`src/rtl/tt_sweep_pkg.sv`:
```
// ---------------------------------------------------------------------------
// tt_sweep_pkg
// Shared types and constants for the truth-table sweep controller.
//   state_t : sweep FSM states
//   N_IN    : number of inputs of the gate under test
//   TT_W    : truth table width (2**N_IN)
//   idx_t   : input vector index
// ---------------------------------------------------------------------------
package tt_sweep_pkg;

  localparam int N_IN = 4;
  localparam int TT_W = 1 << N_IN;

  typedef logic [N_IN-1:0] idx_t;

  typedef enum logic [1:0] {
    ST_IDLE,
    ST_DRIVE,
    ST_SAMPLE,
    ST_DONE
  } state_t;

endpackage : tt_sweep_pkg

```
`src/rtl/tt_settle_timer.sv`:
```
// ---------------------------------------------------------------------------
// tt_settle_timer
// Counts the settle time of one input vector. A load arms the counter with
// SETTLE_CYCLES-1; while enabled it counts down and o_expire is high in the
// last enabled cycle, so the enable window lasts exactly SETTLE_CYCLES cycles.
// Ports:
//   clk      : clock, rising edge
//   rst      : asynchronous active-high reset
//   i_load   : (re)arm the counter
//   i_en     : counting window (DRIVE state)
//   o_expire : final settle cycle of the current window
// ---------------------------------------------------------------------------
module tt_settle_timer #(
  parameter int SETTLE_CYCLES = 1
) (
  input  logic clk,
  input  logic rst,
  input  logic i_load,
  input  logic i_en,
  output logic o_expire
);

  localparam logic [3:0] LOAD_VAL = 4'(SETTLE_CYCLES - 1);

  logic [3:0] r_cnt;

  // NOTE: state is written with non-blocking assignments so every register
  // samples pre-edge values; the async reset sits in the sensitivity list.
  always_ff @(posedge clk or posedge rst) begin
    if (rst) begin
      r_cnt <= '0;
    end else if (i_load) begin
      r_cnt <= LOAD_VAL;
    end else if (i_en && (r_cnt != 4'd0)) begin
      r_cnt <= r_cnt - 4'd1;
    end
  end

  assign o_expire = i_en && (r_cnt == 4'd0);

endmodule : tt_settle_timer

```
`src/rtl/tt_sweep_ctrl.sv`:
```
// ---------------------------------------------------------------------------
// tt_sweep_ctrl
// Exhaustively drives all 16 input vectors into a combinational gate, samples
// its output after a settle time and compares the captured truth table with a
// golden one latched at start.
// Ports:
//   clk, rst      : clock / asynchronous active-high reset
//   start         : begin a sweep (IDLE only; beats abort in the same cycle)
//   abort         : cancel a sweep in DRIVE/SAMPLE, no done pulse
//   expected_tt   : golden truth table, latched at accept
//   func_out      : output of the gate under test
//   func_in       : vector driven to the gate (holds last value when idle)
//   busy          : sweep in progress
//   done          : one-cycle completion pulse
//   pass          : captured == expected, held until the next accepted start
//   captured_tt   : sampled gate outputs
//   mismatch_mask : sampled bits that differ from the golden table
// Build option:
//   TT_SWEEP_FIRST_FAIL_EN : end the sweep at the first mismatching vector.
// ---------------------------------------------------------------------------
module tt_sweep_ctrl #(
  parameter int SETTLE_CYCLES = 1,
  parameter int N_IN          = tt_sweep_pkg::N_IN
) (
  input  logic                          clk,
  input  logic                          rst,
  input  logic                          start,
  input  logic                          abort,
  input  logic [tt_sweep_pkg::TT_W-1:0] expected_tt,
  input  logic                          func_out,
  output logic [N_IN-1:0]               func_in,
  output logic                          busy,
  output logic                          done,
  output logic                          pass,
  output logic [tt_sweep_pkg::TT_W-1:0] captured_tt,
  output logic [tt_sweep_pkg::TT_W-1:0] mismatch_mask
);

  import tt_sweep_pkg::*;

  state_t          r_state;
  state_t          w_next;
  idx_t            r_idx;
  logic [TT_W-1:0] r_exp;
  logic [TT_W-1:0] r_cap;
  logic [TT_W-1:0] r_mm;
  logic            r_done;
  logic            r_pass;

  logic w_expire;
  logic w_load;
  logic w_miss;
  logic w_stop;

  assign w_miss = func_out ^ r_exp[r_idx];

`ifdef TT_SWEEP_FIRST_FAIL_EN
  assign w_stop = (r_idx == idx_t'(TT_W - 1)) || w_miss;
`else
  assign w_stop = (r_idx == idx_t'(TT_W - 1));
`endif

  // Arm the settle timer on every entry into DRIVE.
  assign w_load = ((r_state == ST_IDLE) && start) ||
                  ((r_state == ST_SAMPLE) && !abort && !w_stop);

  tt_settle_timer #(
    .SETTLE_CYCLES(SETTLE_CYCLES)
  ) u_settle (
    .clk     (clk),
    .rst     (rst),
    .i_load  (w_load),
    .i_en    (r_state == ST_DRIVE),
    .o_expire(w_expire)
  );

  always_ff @(posedge clk or posedge rst) begin
    if (rst) r_state <= ST_IDLE;
    else     r_state <= w_next;
  end

  // NOTE: w_next takes its default before the case so no path leaves it
  // unassigned, which would otherwise infer a latch.
  always_comb begin
    w_next = r_state;
    case (r_state)
      ST_IDLE:   if (start) w_next = ST_DRIVE;
      ST_DRIVE: begin
        if (abort)         w_next = ST_IDLE;
        else if (w_expire) w_next = ST_SAMPLE;
      end
      ST_SAMPLE: begin
        if (abort)       w_next = ST_IDLE;
        else if (w_stop) w_next = ST_DONE;
        else             w_next = ST_DRIVE;
      end
      ST_DONE:   w_next = ST_IDLE;
      default:   w_next = ST_IDLE;
    endcase
  end

  // pass is cleared at accept, so an aborted sweep leaves it at 0.
  always_ff @(posedge clk or posedge rst) begin
    if (rst) begin
      r_idx  <= '0;
      r_exp  <= '0;
      r_cap  <= '0;
      r_mm   <= '0;
      r_done <= 1'b0;
      r_pass <= 1'b0;
    end else begin
      r_done <= 1'b0;
      case (r_state)
        ST_IDLE: begin
          if (start) begin
            r_exp  <= expected_tt;
            r_cap  <= '0;
            r_mm   <= '0;
            r_idx  <= '0;
            r_pass <= 1'b0;
          end
        end
        ST_SAMPLE: begin
          if (!abort) begin
            r_cap[r_idx] <= func_out;
            r_mm[r_idx]  <= w_miss;
            if (!w_stop) r_idx <= r_idx + idx_t'(1);
          end
        end
        ST_DONE: begin
          r_done <= 1'b1;
          r_pass <= (r_cap == r_exp);
        end
        default: ;
      endcase
    end
  end

  assign func_in       = r_idx;
  assign busy          = (r_state != ST_IDLE);
  assign done          = r_done;
  assign pass          = r_pass;
  assign captured_tt   = r_cap;
  assign mismatch_mask = r_mm;

endmodule : tt_sweep_ctrl

```
`config.mk`:
```
export PLATFORM = asap7
export DESIGN_NAME = tt_sweep_ctrl
export DESIGN_NICKNAME = d
export VERILOG_FILES = /design/src/rtl/tt_sweep_pkg.sv /design/src/rtl/tt_settle_timer.sv /design/src/rtl/tt_sweep_ctrl.sv
export SDC_FILE = /design/constraint.sdc
export NUM_CORES = 1
export LEC_CHECK = 0
export ABC_AREA = 1
export BUFFER_PORTS_ARGS = -buffer_cell BUFx2_ASAP7_75t_R
export CAP_MARGIN = 10
export CORE_MARGIN = 1
export CORE_UTILIZATION = 45
export CORNER = BC
export CTS_CLUSTER_SIZE = 20
export DETAILED_ROUTE_END_ITERATION = 12
export PLACE_DENSITY = 0.67
export SLEW_MARGIN = 10
export SYNTH_ARGS = -nofsm -noshare
export SYNTH_HDL_FRONTEND = slang
export SYNTH_HIERARCHICAL = 1
export SYNTH_MINIMUM_KEEP_SIZE = 0
export SYNTH_SLANG_ARGS = --single-unit
```
`constraint.sdc`:
```
# times in ps, capacitances in fF
create_clock -name clk -period 243 [get_ports clk]
set_input_delay 48.6 -clock clk [delete_from_list [all_inputs] [get_ports clk]]
set_output_delay 48.6 -clock clk [all_outputs]
set_load 1 [all_outputs]
```
`asap7_excerpts/config.mk`:
```
# Excerpt of asap7/config.mk
# A value set with ?= is a default, which the design's own settings replace.
export DONT_USE_CELLS          = *x1p*_ASAP7* *xp*_ASAP7*
export DONT_USE_CELLS          += SDF* ICG*
export IO_PLACER_H             ?= M4
export IO_PLACER_V             ?= M5
export MIN_ROUTING_LAYER       ?= M2
export MIN_CLK_ROUTING_LAYER   ?= M4
export MAX_ROUTING_LAYER       ?= M7
```
`asap7_excerpts/tech.lef`:
```
# Excerpt of asap7/lef/asap7_tech_1x_201209.lef
LAYER M2
  TYPE ROUTING ;
  DIRECTION HORIZONTAL ;
  WIDTH 0.018 ;
  PITCH 0.045 0.036 ;
END M2
LAYER M3
  TYPE ROUTING ;
  DIRECTION VERTICAL ;
  PITCH 0.036 ;
  WIDTH 0.018 ;
END M3
LAYER M4
  TYPE ROUTING ;
  DIRECTION HORIZONTAL ;
  PITCH 0.048 ;
  WIDTH 0.024 ;
END M4
LAYER M5
  TYPE ROUTING ;
  DIRECTION VERTICAL ;
  PITCH 0.048 ;
  WIDTH 0.024 ;
END M5
LAYER M6
  TYPE ROUTING ;
  DIRECTION HORIZONTAL ;
  PITCH 0.064 ;
  WIDTH 0.032 ;
END M6
LAYER M7
  TYPE ROUTING ;
  DIRECTION VERTICAL ;
  PITCH 0.064 ;
  WIDTH 0.032 ;
  TYPE ROUTING ;
  DIRECTION VERTICAL ;
END M7
# Excerpt of asap7/lef/asap7sc7p5t_28_R_1x_220121a.lef
SITE asap7sc7p5t
  CLASS CORE ;
  SIZE 0.054 BY 0.270 ;
END asap7sc7p5t
```
`asap7_excerpts/setRC.tcl`:
```
# Excerpt of asap7/setRC.tcl
# Resistance in kohm and capacitance in fF, per um of wire. Final timing uses extracted values instead.
set_layer_rc -layer M2 -resistance 4.62311E-02 -capacitance 1.84542E-01
set_layer_rc -layer M3 -resistance 3.63251E-02 -capacitance 1.53955E-01
set_layer_rc -layer M4 -resistance 2.03083E-02 -capacitance 1.89434E-01
set_layer_rc -layer M5 -resistance 1.93005E-02 -capacitance 1.71593E-01
set_layer_rc -layer M6 -resistance 1.18619E-02 -capacitance 1.76146E-01
set_layer_rc -layer M7 -resistance 1.25311E-02 -capacitance 1.47030E-01
set_wire_rc -signal -resistance 3.23151E-02 -capacitance 1.73323E-01
set_wire_rc -clock -resistance 5.13971E-02 -capacitance 1.44549E-01
```
`asap7_excerpts/cells.lib`:
```
/* Excerpt of the cell library that the flow read, with its values unchanged. Cells: for some kinds
   of gate, the type with the most total area after synthesis of run 1. Some cells of the worst
   setup path after layout of run 1 are included. Some of that path's arcs have their delay table,
   in full. All files have the units and conditions of the first. Everything else is left out. */
/* asap7/lib/NLDM/asap7sc7p5t_INVBUF_RVT_FF_nldm_220122.lib.gz */
library (asap7sc7p5t_INVBUF_RVT_FF_nldm_211120) {
  delay_model : table_lookup;
  capacitive_load_unit (1,ff);
  leakage_power_unit : "1pW";
  time_unit : "1ps";
  voltage_unit : "1V";
  nom_temperature : 0;
  nom_voltage : 0.77;
  operating_conditions (PVT_0P77V_0C) {
    process : 1;
    temperature : 0;
    voltage : 0.77;
  }
  lu_table_template (delay_template_7x7_x1) {
    variable_1 : input_net_transition;
    variable_2 : total_output_net_capacitance;
  }
  cell (INVx1_ASAP7_75t_R) {
    area : 0.04374;
    leakage_power () {
      value : 32.6162;
    }
    pin (Y) {
      direction : output;
      function : "!A";
    }
    pin (A) {
      direction : input;
      capacitance : 0.683716;
      rise_capacitance : 0.683678;
      fall_capacitance : 0.683716;
    }
  }
  cell (INVx4_ASAP7_75t_R) {
    area : 0.08748;
    pin (Y) {
      direction : output;
      function : "!A";
      timing () {
        related_pin : "A";
        timing_sense : negative_unate;
        timing_type : combinational;
        cell_rise (delay_template_7x7_x1) {
          index_1 ("5, 10, 20, 40, 80, 160, 320");
          index_2 ("2.88, 5.76, 11.52, 23.04, 46.08, 92.16, 184.32");
          values ( \
            "4.96715, 6.92982, 10.8259, 18.5034, 33.8293, 64.4853, 125.813", \
            "6.37304, 8.66203, 12.5825, 20.2706, 35.6585, 66.3182, 127.541", \
            "8.36715, 11.3592, 15.9754, 23.7326, 39.1023, 69.7476, 131.038", \
            "11.0882, 15.041, 21.2557, 30.6438, 46.227, 76.6859, 138.175", \
            "14.8616, 20.26, 28.5078, 41.0482, 59.808, 90.3756, 151.454", \
            "20.4777, 27.5281, 38.6794, 55.2706, 80.6182, 118.057, 180.04", \
            "28.8855, 38.342, 52.9133, 75.3849, 109.397, 159.118, 234.231" \
          );
        }
      }
    }
    pin (A) {
      direction : input;
      capacitance : 2.5933;
      rise_capacitance : 2.5933;
      fall_capacitance : 2.58961;
    }
  }
}
/* asap7/lib/NLDM/asap7sc7p5t_OA_RVT_FF_nldm_211120.lib.gz */
library (asap7sc7p5t_OA_RVT_FF_nldm_211120) {
  lu_table_template (delay_template_7x7_x1) {
    variable_1 : input_net_transition;
    variable_2 : total_output_net_capacitance;
  }
  cell (OA21x2_ASAP7_75t_R) {
    area : 0.10206;
    pin (Y) {
      direction : output;
      function : "(A1 * B) + (A2 * B)";
      timing () {
        related_pin : "A1";
        timing_sense : positive_unate;
        timing_type : combinational;
        cell_fall (delay_template_7x7_x1) {
          index_1 ("5, 10, 20, 40, 80, 160, 320");
          index_2 ("1.44, 2.88, 5.76, 11.52, 23.04, 46.08, 92.16");
          values ( \
            "16.9888, 19.4744, 23.5925, 30.8285, 44.4644, 71.2803, 124.764", \
            "18.0556, 20.5361, 24.6566, 31.9028, 45.534, 72.3642, 125.871", \
            "20.2547, 22.7275, 26.8179, 34.0033, 47.6281, 74.5127, 127.923", \
            "23.7309, 26.284, 30.5035, 37.8566, 51.5199, 78.3427, 131.831", \
            "29.0106, 31.7012, 36.047, 43.5237, 57.2979, 84.1206, 137.581", \
            "36.7434, 39.6477, 44.2654, 51.9074, 65.7758, 92.7177, 146.326", \
            "48.0763, 51.3305, 56.2412, 64.256, 78.4745, 105.434, 158.912" \
          );
        }
      }
    }
    pin (A1) {
      direction : input;
      capacitance : 0.618357;
      rise_capacitance : 0.61012;
      fall_capacitance : 0.618357;
    }
    pin (A2) {
      direction : input;
      capacitance : 0.64849;
      rise_capacitance : 0.64849;
      fall_capacitance : 0.648421;
    }
    pin (B) {
      direction : input;
      capacitance : 0.636321;
      rise_capacitance : 0.636321;
      fall_capacitance : 0.629252;
    }
  }
  cell (OAI21x1_ASAP7_75t_R) {
    area : 0.11664;
    leakage_power () {
      value : 91.5746;
    }
    pin (Y) {
      direction : output;
      function : "(!A1 * !A2) + (!B)";
    }
    pin (A1) {
      direction : input;
      capacitance : 1.23921;
      rise_capacitance : 1.23921;
      fall_capacitance : 1.22492;
    }
    pin (A2) {
      direction : input;
      capacitance : 1.07892;
      rise_capacitance : 1.07761;
      fall_capacitance : 1.07892;
    }
    pin (B) {
      direction : input;
      capacitance : 1.37889;
      rise_capacitance : 1.37827;
      fall_capacitance : 1.37889;
    }
  }
}
/* asap7/lib/NLDM/asap7sc7p5t_SIMPLE_RVT_FF_nldm_211120.lib.gz */
library (asap7sc7p5t_SIMPLE_RVT_FF_nldm_250407) {
  cell (AND2x2_ASAP7_75t_R) {
    area : 0.08748;
    cell_leakage_power : 91.3895;
    leakage_power () {
      value : 91.3895;
    }
    pin (Y) {
      direction : output;
      function : "(A * B)";
    }
    pin (A) {
      direction : input;
      capacitance : 0.565527;
      rise_capacitance : 0.565527;
      fall_capacitance : 0.554236;
    }
    pin (B) {
      direction : input;
      capacitance : 0.577011;
      rise_capacitance : 0.576139;
      fall_capacitance : 0.577011;
    }
  }
  cell (NOR2x1_ASAP7_75t_R) {
    area : 0.08748;
    cell_leakage_power : 45.8729;
    leakage_power () {
      value : 45.8729;
    }
    pin (Y) {
      direction : output;
      function : "(!A * !B)";
    }
    pin (A) {
      direction : input;
      capacitance : 1.08944;
      rise_capacitance : 1.05275;
      fall_capacitance : 1.08944;
    }
    pin (B) {
      direction : input;
      capacitance : 1.10419;
      rise_capacitance : 1.10419;
      fall_capacitance : 1.10223;
    }
  }
}
/* asap7/lib/NLDM/asap7sc7p5t_SEQ_RVT_FF_nldm_220123.lib */
library (asap7sc7p5t_SEQ_RVT_FF_nldm_220123) {
  cell (DFFASRHQNx1_ASAP7_75t_R) {
    area : 0.37908;
    leakage_power () {
      value : 190.671;
    }
    pin (QN) {
      direction : output;
      function : "IQN";
    }
    pin (CLK) {
      direction : input;
      capacitance : 0.503152;
      rise_capacitance : 0.503152;
      fall_capacitance : 0.502958;
    }
    pin (D) {
      direction : input;
      capacitance : 0.623429;
      rise_capacitance : 0.623429;
      fall_capacitance : 0.620511;
    }
    pin (RESETN) {
      direction : input;
      capacitance : 0.802909;
      rise_capacitance : 0.802909;
      fall_capacitance : 0.800303;
    }
    pin (SETN) {
      direction : input;
      capacitance : 1.16446;
      rise_capacitance : 1.16211;
      fall_capacitance : 1.16446;
    }
    ff (IQN,IQNN) {
      clear : "!SETN";
      clocked_on : "CLK";
      next_state : "!D";
      preset : "!RESETN";
    }
  }
}
```
-- After elaboration in Yosys (flattened, before gate mapping)
Index checks and enable logic that the tools add are counted.
- input port bits: 21
- output and inout port bits: 39
- logic and storage cells: 69
- bits in registers: 60
- multiplexer cells: 26
- bitwise logic cells: 1
- equal/unequal tests: 9
- magnitude comparators: 2
- add/sub/neg operators: 2
- reductions and logical operators: 21
- operators by type and width (operator ; number):
    16-bit one-hot mux with 2 select lines ; 2
    16-bit 2-to-1 mux ; 3
    16-bit bitwise mux ; 2
    4-bit 2-to-1 mux ; 5
    16-bit == test ; 1
    2-bit 2-to-1 mux ; 5
    2-bit one-hot mux with 4 select lines ; 1
    4-bit one-hot mux with 2 select lines ; 1
    2-bit nonzero test ; 4
    1-bit logical AND ; 6
    2-bit inequality test (second input constant) ; 3
    2-bit AND reduction ; 3
    4-bit by 5-bit less-than comparator with 1-bit output (second input constant) ; 1
    4-bit by 1-bit adder with 4-bit output (second input constant) ; 1
    1-bit binary-select mux with 4-bit select ; 1
    1-bit demux with 4-bit select ; 1
    2-bit == test (second input constant) ; 2
    4-bit == test (second input constant) ; 1
    4-bit by 1-bit >= comparator with 1-bit output (second input constant) ; 1
    4-bit zero test ; 1
    1-bit 2-to-1 mux ; 4
    4-bit AND reduction ; 1
    4-bit nonzero test ; 1
    4-bit by 1-bit subtractor with 4-bit output (second input constant) ; 1
    other kinds (8) ; 9

-- Depth between registers and ports, before layout
Gate-level depths: netlist of run 1.
- depth after elaboration: 7
- mapped depth: 12
- gate-level depth less buffers: 9

-- By module
Netlist of run 1, hierarchy kept.
- modules (own cells, without submodules) (module ; instances ; cells an instance ; seq. area each (um^2) ; area each (um^2)):
    tt_sweep_ctrl ; 1 ; 387 ; 21.228 ; 51.555
    tt_settle_timer ; 1 ; 27 ; 1.516 ; 3.907

-- Worst setup path before layout of run 1
No wires, ideal clock.
- path kind: flip-flop to flip-flop
- start point: register r_idx[1] (netlist: func_in[1])
- end point: register u_settle.r_cnt[2]
- path buffers: 1
- setup time: 14.9 ps
- arrival time: 187.7 ps
- cell stages (with the launch flop): 8
- data required time: 228.1 ps
- period minus slack after synthesis: 202.6 ps
- setup slack: 40.4 ps
- cell sequence: DFFASRHQNx1 -> BUFx4 -> NOR2x1 -> AND3x1 -> NOR2x2 -> INVx1 -> OAI21x1 -> NOR2x2
- cells in the longest elaborated chain, start to end: 5
- elaborated cells between the ends (all ways): 6
- those cells by class: eq/ne: 1; mux: 1; reduce/logical: 4
- RTL lines (what ; RTL line ; RTL):
    start, declared ; tt_sweep_ctrl.sv:43 ; idx_t r_idx;
    start signal, assigned ; tt_sweep_ctrl.sv:127 ; if (!w_stop) r_idx <= r_idx + idx_t'(1);
    4-bit == test (*) ; tt_sweep_ctrl.sv:60 ; assign w_stop = (r_idx == idx_t'(TT_W - 1));
    1-bit zero test (*) ; -- ;
    1-bit logical AND (*) ; tt_sweep_ctrl.sv:65 ; ((r_state == ST_SAMPLE) && !abort && !w_stop);
    1-bit logical OR (*) ; tt_sweep_ctrl.sv:64 ; assign w_load = ((r_state == ST_IDLE) && start) ||
    net w_load ; tt_sweep_ctrl.sv:51 ; logic w_load;
    4-bit 2-to-1 mux / 2-bit nonzero test (equally long branches) ; -- ;
    end signal, assigned ; tt_settle_timer.sv:35 ; r_cnt <= r_cnt - 4'd1;
    end, declared ; tt_settle_timer.sv:25 ; logic [3:0] r_cnt;
Mark *: on every way through the listed nets, which the timed path passes. The rest lies on a longest branch.
A chain may end at the register's enable or synchronous reset.

-- Worst setup path in the final report of run 1
- start point: register r_state[0]
- end point: register r_mm[0] (netlist: mismatch_mask[0])
- cells in the longest elaborated chain, start to end: 3
- elaborated cells between the ends (all ways): 7
- those cells by class: eq/ne: 3; mux: 1; reduce/logical: 3
- RTL lines (what ; RTL line ; RTL):
    start, declared ; tt_sweep_ctrl.sv:41 ; state_t r_state;
    start signal, assigned ; tt_sweep_ctrl.sv:79 ; else r_state <= w_next;
    2-bit == test / 2-bit zero test (equally long branches) ; tt_sweep_ctrl.sv:113 ; case (r_state)
    2-bit inequality test (no source line) / 2-bit nonzero test (equally long branches) ; -- ;
    3-bit AND reduction (no source line) ; -- ;
    end signal, assigned by index ; tt_sweep_ctrl.sv:126 ; r_mm[r_idx] <= w_miss;
    end, declared ; tt_sweep_ctrl.sv:46 ; logic [TT_W-1:0] r_mm;
Several ways; a longest one is shown, not always the timed one.

-- The excerpt's cells in the synthesized netlist of run 1
- instances and area (cell type ; number ; total area (um^2)):
    DFFASRHQNx1 ; 60 ; 22.745
    OAI21x1 ; 47 ; 5.482
    INVx1 ; 84 ; 3.674
    NOR2x1 ; 30 ; 2.624
    AND2x2 ; 29 ; 2.537
    OA21x2 ; 4 ; 0.408
    INVx4 ; 3 ; 0.262
    types not in the excerpt (28) ; 157 ; 17.729
    all cells ; 414 ; 55.462

-- Slew, load and delay along the final worst setup path of run 1
Extracted parasitics: loads include the wires, and delays are computed at the effective capacitance, not at the whole load.
- path kind: flip-flop to flip-flop
- launch clock arrival: 45.5 ps
- arcs (cell type ; pins ; edge in and out ; input wire delay (ps) ; slew at the input (ps) ; fanout ; load capacitance (fF) ; cell delay (ps) ; output arrival (ps)):
    DFFASRHQNx1 ; CLK -> QN ; rise -> rise ; 0.0 ; 14.3 ; 5 ; 7.42 ; 63.2 ; 108.8
    INVx4 ; A -> Y ; rise -> fall ; 0.4 ; 54.7 ; 3 ; 3.79 ; 10.9 ; 120.1
    NOR2x2 ; B -> Y ; fall -> rise ; 0.3 ; 15.3 ; 8 ; 7.62 ; 17.3 ; 137.6
    INVx4 ; A -> Y ; rise -> fall ; 0.5 ; 32.4 ; 2 ; 1.46 ; 6.5 ; 144.7
    OA21x2 ; A1 -> Y ; fall -> fall ; 0.2 ; 8.1 ; 3 ; 5.59 ; 23.7 ; 168.5
    INVx4 ; A -> Y ; fall -> rise ; 0.4 ; 19.0 ; 34 ; 38.04 ; 31.3 ; 200.3
    AND3x1 ; A -> Y ; rise -> rise ; 5.8 ; 66.6 ; 2 ; 1.52 ; 29.3 ; 235.4
    INVx1 ; A -> Y ; rise -> fall ; 0.1 ; 14.7 ; 1 ; 1.39 ; 8.8 ; 244.3
    OAI21x1 ; A1 -> Y ; fall -> rise ; 0.1 ; 10.7 ; 1 ; 0.86 ; 9.7 ; 254.1
- arrival time: 254.1 ps
- data required time: 275.0 ps
- setup slack: 20.9 ps

==> reports/qor.txt, run 1 <==
status -> complete, no violations
first-pass GRT wire length -> 1850 um
routability cong. -> 0.541
Sw Ratio -> 45.3%
fin. max-slew vios -> 0
post-CTS setup buffers -> 0
Yosys reg bits -> 60
CP Class -> reg -> reg
Comb pwr share -> 49.4%
ranking of synthesized cells by area -> DFFASRHQNx1, OAI21x1, INVx1
top cell type's share of synthesized area -> 41.0%
Tmin final -> 222 ps
asr flop ratio synth -> 100%
Setup WS pre-CTS -> 25.5 ps
M2 Wirelength -> 462 um
Setup Viol. Count Final -> 0
Max rail drop VDD -> 0.0102 V
WL/cell -> 1.88 um
DR pass1 iterations -> 4
via count -> 3915
Iteration-0 DRC Markers -> 87
final net count -> 557
DRC viols -> 0
M4 wire length -> 111 um
dpl hpwl -> 896 um
RSZ-0062 raised after global routing -> false
area grow syn2layout -> 17.5%
worst-path fanout max -> 34
Fin Setup TNS -> 0 ps
PwrDens -> 24100 nW/um^2
H-tree depth -> 3
critical path endpoint category -> flip-flop
largest net degree at the start of global routing -> 35
CTS-repair resized insts -> 0
# hold bufs at CTS -> 0
setup slack after layout -> 20.9 ps
clk root buf -> BUFx4
final hold violations -> 0
max_slew headroom -> 75.7%
post-synthesis sequential area ratio -> 41.0%
Initial Utilization -> 46.4%
top routing layer used -> M5
Sink Count -> 60
FP Rows -> 40
die area -> 172 um^2
r2r worst-path depth -> 8
top-count cell post-synth -> INVx1
CP startpoint kind -> flip-flop
Hold Path Class -> in -> async
Final ANT Viol Nets -> 0
vias in the first global route -> 3713
Tot GR Track Use -> 8.89%
GRT overflow -> 0
later-pin clock latency in the skew report -> 46 ps
core area -> 120 um^2
Synth cell types -> 35
Post-synth top flop -> DFFASRHQNx1
worst path arrival time -> 254 ps
clock slew at reported path FFs -> 14 ps
sequential power share -> 30.1%
Fill cells -> 637
WL M3 -> 545 um
Syn. warnings -> 33
Yosys top cell by area -> DFFASRHQNx1
Port Buf Inserts -> 59
Post-Route Utilization -> 54.5%
synthesized area per cell -> 0.134 um^2
Psw -> 0.000712 W
Clock Skew -> 2.57 ps
Post-Syn Area -> 55.5 um^2
share of cells above drive strength 1 -> 28.5%
worst slew pin tran -> 77.9 ps
Critical Path RT -> 275 ps
clock tree buffer depth -> 2
Clk pwr share -> 20.5%
leak pwr -> 32.8 nW
TritonCTS clock tree -> built
FMAX -> 4500 MHz
maximum capacitance violations -> 0
internal power -> 0.000860 W
Syn Inst Count -> 414
die width -> 13.1 um
CTS buffer count -> 9
Top-Level Pins -> 60
WL final -> 1170 um
DIE HEIGHT -> 13.1 um
commonest cells in the netlist -> INVx1, DFFASRHQNx1, OAI21x1
fin crit share -> 91.4%
vias per cell -> 6.31
diodes inserted -> 0
==> path summary, 6_finish.rpt <==
path	endpoint	slack (ps)	from
max	mismatch_mask[0]	21	r_state[0]
min	u_settle/r_cnt[1]	3	rst
max reg2reg	mismatch_mask[0]	21	r_state[0]
min reg2reg	pass	40	pass
max in group asynchronous	r_exp[3]	190	rst
min in group clk	r_exp[1]	14	expected_tt[1]
==> power by group through the flow <==
stage	clock network [W]	logic [W]	registers [W]
2_1_floorplan	0	0.000789	0.000442
3_3_place_gp	0	0.000771	0.000477
3_5_place_dp	0	0.000777	0.000478
4_1_cts	0.000326	0.000778	0.000471
5_1_grt	0.000337	0.000816	0.000478
6_report	0.000323	0.000777	0.000473
==> critical path, cell delays in order (launching register included) <==
cell and delay [ps]:
DFFASRHQNx1 63, INVx4 11, NOR2x2 17, INVx4 7, OA21x2 24, INVx4 31
AND3x1 29, INVx1 9, OAI21x1 10
==> sequential cells by signal, indices dropped and copies added, names as in the netlist <==
register	cells
captured_tt	16
done	1
func_in	4
mismatch_mask	16
pass	1
r_exp	16
r_state	2
u_settle/r_cnt	4
==> metrics by stage <==
step | instances | power [W] | hold slack, ps | instance area [um^2]
after floorplan | 472 | 0.00123 | 37.9 | 58.0
after global placement | 605 | 0.00125 | 40.7 | 63.3
after detailed placement | 605 | 0.00126 | 40.1 | 63.3
after CTS | 620 | 0.00158 | 1.67 | 65.2
after global routing | 620 | 0.00163 | 1.25 | 65.2
final | 620 | 0.00157 | 2.55 | 65.2
==> cells by family (layout without fill, tap and decap cells) <==
kind of cell	count (synthesis)	count (layout)	synth area share, %
buffers and inverters	109	177	11.9
AO/OA/AOI/OAI	111	111	23.2
flip-flops	60	60	41.0
XOR/XNOR	7	7	2.05
AND/OR/NAND/NOR	125	125	21.7
other	2	60	0.158
==> cell type report <==
type	count	area, um^2	share of cell area [%]
Inverter	91	4.21	6.46
Timing Repair Buffer	71	5.35	8.21
Tie cell	60	2.62	4.03
Clock buffer	15	1.88	2.89
Multi-Input combinational cell	243	26.0	39.9
Tap cell	80	2.33	3.58
Sequential cell	60	22.7	34.9
==> metal layers <==
| metal | vias up | global-route usage (%) |
|---|---|---|
| M1 | 1487 | - |
| M6 | 0 | 0 |
| M4 | 46 | 2.37 |
| M5 | 0 | 3.57 |
| M3 | 226 | 16.6 |
| M2 | 2156 | 21.4 |
| M7 | - | 0 |
==> cell usage in the layout (no fill, tap or decap), drive strengths merged, types with 5 or more instances in the layout <==
master,count
AND2,29
AND3,21
AO21,23
AO22,19
AOI21,10
AOI22,5
BUF,86
DFFASRHQN,60
INV,91
NAND2,29
NOR2,37
OAI21,47
TIEHI,60
XNOR2,5
Power figures use the tool's default switching activity.
==> run 2: changes to the inputs <==
--- a/config.mk
+++ b/config.mk
@@ -8,7 +8,7 @@
 export ABC_AREA = 1
 export BUFFER_PORTS_ARGS = -buffer_cell BUFx2_ASAP7_75t_R
 export CAP_MARGIN = 10
-export CORE_MARGIN = 1
+export CORE_MARGIN = 2
 export CORE_UTILIZATION = 45
 export CORNER = BC
 export CTS_CLUSTER_SIZE = 20
==> reports/qor.txt, run 2 (synthesized netlist as in run 1, its figures left out) <==
status -> complete, no violations
total power draw -> 0.00153 W (-2.5%)
FMAX -> 4550 MHz (+0.97%)
leak pwr -> 32.5 nW (-1.1%)
CP Cell Sequence -> NOR2x2 > INVx4 > OA21x2 > INVx4 > AND3x1 > INVx1 > OAI21x1
H-tree depth -> 3 (unchanged)
most used cell, CP -> INVx4
WL final -> 1230 um (+5.3%)
most common cell after layout, fill and taps aside -> INVx1
Initial Utilization -> 46.6% (+0.23 points)
Clock Skew -> 2.90 ps (+0.328 ps)
final net count -> 554 (-0.54%)
critical path endpoint category -> flip-flop
die area -> 228 um^2 (+33%)
routability cong. -> 0.572 (+5.7%)
Fin Setup TNS -> 0 ps (unchanged)
Max rail drop VDD -> 0.0104 V (+1.7%)
worst slew pin tran -> 139 ps (+60.6 ps)
worst-path fanout max -> 34 (unchanged)
RSZ-0062 raised after global routing -> false
Setup Viol. Count Final -> 0 (unchanged)
Tmin final -> 220 ps (-2.14 ps)
first-pass GRT wire length -> 1940 um (+5.0%)
WL/cell -> 1.99 um (+5.8%)
Worst Setup SP -> r_state[1]
Crit Reg-Reg Startpoint -> r_state[1]
Port Buf Inserts -> 59 (unchanged)
later-pin clock latency in the skew report -> 46 ps (about the same)
cell area after layout -> 64.8 um^2 (-0.54%)
via count -> 3882 (-0.84%)
fin crit share -> 90.5% (-0.88 points)
GRT overflow -> 0 (unchanged)
Sink Count -> 60 (unchanged)
clk root buf -> BUFx4
Iteration-0 DRC Markers -> 58 (-33%)
TritonCTS clock tree -> built
Worst Path Buf+Inv -> 3 (-1)
vias per cell -> 6.29 (-0.36%)
DR pass1 iterations -> 3 (-1)
Tot GR Track Use -> 6.70% (-2.2 points)
CP startpoint kind -> flip-flop
maximum capacitance violations -> 0 (unchanged)
most frequent cells in the layout -> INVx1, BUFx2, DFFASRHQNx1, TIEHIx1, OAI21x1
max_slew headroom -> 56.7% (-19 points)
final hold violations -> 0 (unchanged)
share of cells above drive strength 1 -> 28.1% (-0.40 points)
post-CTS setup buffers -> 0 (unchanged)
Post-Route Utilization -> 54.5% (about the same)
CP Class -> reg -> reg
worst path arrival time -> 251 ps (-3 ps)
CTS buffer count -> 9 (unchanged)
Top-Level Pins -> 60 (unchanged)
r2r worst-path depth -> 7 (-1)
vias in the first global route -> 3708 (-0.13%)
area grow syn2layout -> 16.9%
max incr delay on CP -> 63 ps (about the same)
CP top delay family -> flip-flops
DIE HEIGHT -> 15.1 um (+15%)
# hold bufs at CTS -> 0 (unchanged)
dpl cell area -> 63.2 um^2 (-0.14%)
CTS-repair resized insts -> 0 (unchanged)
FF-to-FF End -> mismatch_mask[7]
largest net degree at the start of global routing -> 57 (+63%)
PwrDens -> 23700 nW/um^2 (-1.9%)
Slowest cell on crit path -> DFFASRHQNx1
core area -> 119 um^2 (-0.49%)
Critical Path RT -> 274 ps (about the same)
dpl hpwl -> 949 um (+6.0%)
Hold Path Class -> in -> async
fin. max-slew vios -> 0 (unchanged)
FP Rows -> 40 (unchanged)
diodes inserted -> 0 (unchanged)
clock tree buffer depth -> 2 (unchanged)
die width -> 15.1 um (+15%)
clock slew at reported path FFs -> 15 ps (about the same)
DRC viols -> 0 (unchanged)
Final ANT Viol Nets -> 0 (unchanged)
R2R Setup Slk -> 23 ps (+2 ps)
run 2: changes by cell type in the layout (fill, tap and decap cells not counted):
| cell | previous run | this run |
|---|---|---|
| BUFx8 | 2 | 1 |
| INVx3 | 0 | 1 |
| BUFx6f | 0 | 3 |
| BUFx12 | 2 | 1 |
| BUFx3 | 12 | 6 |
| BUFx2 | 61 | 62 |
run 2: report_power, final:
part / internal, W / switching, W
Combinational: 0.000311 / 0.000476
Sequential: 0.000361 / 0.000102
Clock: 0.000152 / 0.000132
Total: 0.000824 / 0.000710
run 2: metrics by stage:
step	setup WS, ps	hold WS [ps]	std cells
floorplan	40.4	37.9	472
global placement	32.2	41.0	602
detailed placement	28.8	41.8	602
CTS	25.9	2.93	617
global route	11.6	1.08	617
finish	23.0	3.56	617
run 2: final cells by class:
| type | count | area [um^2] |
|---|---|---|
| multi-input cells | 243 | 26.0 |
| tie cells | 60 | 2.62 |
| well taps | 80 | 2.33 |
| repair buffers | 68 | 5.26 |
| clock buffers | 14 | 1.55 |
| clock inverters | 1 | 0.0729 |
| inverters | 91 | 4.21 |
| fillers | 668 | 54.1 |
| flip-flops and latches | 60 | 22.7 |
run 2: routing by layer:
| metal | vias up | track usage, % | wire [um] | part of all wire, % |
|---|---|---|---|---|
| M3 | 204 | 13.0 | 594 | 48 |
| M4 | 50 | 2.15 | 96 | 7.8 |
| M5 | 0 | 2.60 | 52 | 4.2 |
| M6 | 0 | 0 | 0 | 0 |
| M7 | - | 0 | 0 | 0 |
| M1 | 1480 | - | - | - |
| M2 | 2148 | 15.1 | 486 | 40 |
run 2: worst max path at each step:
stage | end | slack, ps | depth (start not counted)
2_1_floorplan | u_settle/r_cnt[2] | 40 | 7
3_3_place_gp | r_state[1] | 32 | 8
3_5_place_dp | mismatch_mask[5] | 29 | 7
4_1_cts | mismatch_mask[5] | 26 | 7
5_1_grt | mismatch_mask[2] | 12 | 7
6_report | mismatch_mask[7] | 23 | 7
==> run 3: changes to the inputs <==
--- a/config.mk
+++ b/config.mk
@@ -14,6 +14,7 @@
 export CTS_CLUSTER_SIZE = 20
 export DETAILED_ROUTE_END_ITERATION = 12
 export PLACE_DENSITY = 0.67
+export REMOVE_ABC_BUFFERS = 1
 export SLEW_MARGIN = 10
 export SYNTH_ARGS = -nofsm -noshare
 export SYNTH_HDL_FRONTEND = slang
==> reports/qor.txt, run 3 (synthesized netlist as in run 1, its figures left out) <==
CTS-repair resized insts -> 0 (unchanged)
vias per cell -> 6.21 (-1.3%)
Sink Count -> 60 (unchanged)
final net count -> 557 (+0.54%)
die width -> 15.1 um (unchanged)
diodes inserted -> 0 (unchanged)
Fin Setup TNS -> 0 ps (unchanged)
Final Non-Filler Cells -> 620 (+0.49%)
Crit Reg-Reg Startpoint -> r_state[0]
WL/cell -> 1.97 um (-1.1%)
clk root buf -> BUFx4
first-pass GRT wire length -> 1940 um (+0.10%)
cell area after layout -> 65.2 um^2 (+0.56%)
Most Crowded Layer GR -> M2
area grow syn2layout -> 17.6%
PwrDens -> 24100 nW/um^2 (+1.8%)
worst path arrival time -> 251 ps (about the same)
share of cells above drive strength 1 -> 28.5% (+0.40 points)
max_slew headroom -> 57.5% (+0.75 points)
dpl cell area -> 63.4 um^2 (+0.23%)
WL final -> 1220 um (-0.57%)
TritonCTS clock tree -> built
critical path endpoint category -> flip-flop
R2R Setup Slk -> 23 ps (about the same)
# hold bufs at CTS -> 0 (unchanged)
CP Class -> reg -> reg
final hold violations -> 0 (unchanged)
Max rail drop VDD -> 0.00973 V (-6.6%)
clock tree buffer depth -> 2 (unchanged)
placed insts -> 605 (+0.50%)
Iteration-0 DRC Markers -> 87 (+50%)
DR pass1 iterations -> 3 (unchanged)
die area -> 228 um^2 (unchanged)
global-route track usage on M2 -> 15.1% (+0.041 points)
GRT overflow -> 0 (unchanged)
most frequent cells in the layout -> INVx1, BUFx2, DFFASRHQNx1, TIEHIx1, OAI21x1
Setup Viol. Count Final -> 0 (unchanged)
Post-Route Utilization -> 54.8% (+0.31 points)
FP Rows -> 40 (unchanged)
post-CTS setup buffers -> 0 (unchanged)
status -> complete, no violations
most common cell after layout, fill and taps aside -> INVx1
RSZ-0062 raised after global routing -> false
CP startpoint kind -> flip-flop
routability cong. -> 0.565 (-1.2%)
Hold Path Class -> in -> async
Clock Skew -> 3.03 ps (+0.130 ps)
vias in the first global route -> 3752 (+1.2%)
via count -> 3850 (-0.82%)
worst-path fanout max -> 34 (unchanged)
Initial Utilization -> 46.6% (unchanged)
Critical Path RT -> 274 ps (about the same)
FF-to-FF End -> mismatch_mask[9]
Top-Level Pins -> 60 (unchanged)
core area -> 119 um^2 (unchanged)
DRC viols -> 0 (unchanged)
CTS buffer count -> 9 (unchanged)
fin crit share -> 90.6% (+0.11 points)
maximum capacitance violations -> 0 (unchanged)
dpl hpwl -> 936 um (-1.4%)
later-pin clock latency in the skew report -> 46 ps (about the same)
fin. max-slew vios -> 0 (unchanged)
clock slew at reported path FFs -> 15 ps (about the same)
Port Buf Inserts -> 59 (unchanged)
leak pwr -> 32.8 nW (+1.1%)
Tmin final -> 220 ps (+0.272 ps)
worst slew pin tran -> 136 ps (-2.40 ps)
largest net degree at the start of global routing -> 57 (unchanged)
routing usage on M3 -> 13.2% (+0.26 points)
FMAX -> 4540 MHz (-0.12%)
H-tree depth -> 3 (unchanged)
Final ANT Viol Nets -> 0 (unchanged)
DIE HEIGHT -> 15.1 um (unchanged)
GR Util M4 -> 2.40% (+0.26 points)
Tot GR Track Use -> 6.71% (+0.016 points)
r2r worst-path depth -> 8 (+1)
## run 3: cell types whose count changed in the layout (fill, tap and decap cells not counted)
cell and delta:
BUFx8 -1, INVx3 -1, BUFx6f -2, BUFx3 +5, BUFx12 +2
## run 3: final cells by class
| cell class | count | area, um^2 |
|---|---|---|
| tie | 60 | 2.62 |
| clock buffer | 15 | 1.84 |
| inverter | 91 | 4.21 |
| tap | 80 | 2.33 |
| multi-input combinational | 243 | 26.0 |
| fill | 676 | 53.8 |
| sequential | 60 | 22.7 |
| timing repair buffer | 71 | 5.41 |
## run 3: power breakdown
part,switching [W],leakage [nW],internal [W]
Clock,0.000134,1.50,0.000186
Combinational,0.000476,25.1,0.000309
Sequential,0.000104,6.25,0.000361
Total,0.000714,32.8,0.000856
## run 3: routing by layer
layer | vias to the layer above | wire [um]
M1 | 1487 | -
M2 | 2108 | 474
M3 | 212 | 598
M4 | 43 | 114
M5 | 0 | 34
M6 | 0 | 0
M7 | - | 0
## run 3: worst max-delay path by stage
| stage | startpoint | endpoint | slack, ps | cells after the start |
|---|---|---|---|---|
| 2_1_floorplan | func_in[0] | mismatch_mask[0] | 2 | 9 |
| 3_3_place_gp | r_state[1] | r_state[1] | 33 | 8 |
| 3_5_place_dp | r_state[1] | r_state[1] | 29 | 8 |
| 4_1_cts | r_state[1] | r_state[1] | 28 | 8 |
| 5_1_grt | r_state[0] | mismatch_mask[9] | 17 | 8 |
| 6_report | r_state[0] | mismatch_mask[9] | 23 | 8 |
## run 3: metrics by stage
step | power [W] | hold slack, ps | worst slack [ps]
final | 0.00157 | 3.78 | 22.7
after global routing | 0.00163 | 2.40 | 17.1
after CTS | 0.00158 | 2.92 | 27.7
after detailed placement | 0.00126 | 41.1 | 29.3
after global placement | 0.00125 | 40.8 | 32.6
after floorplan | 0.00113 | 37.9 | 2.06
## run 3: critical path: stages, from the launching register on
cell	delay, ps
DFFASRHQNx1	64
INVx4	11
NOR2x2	12
INVx4	6
OA21x2	23
INVx4	28
AND3x1	30
INVx1	8
OAI21x1	9
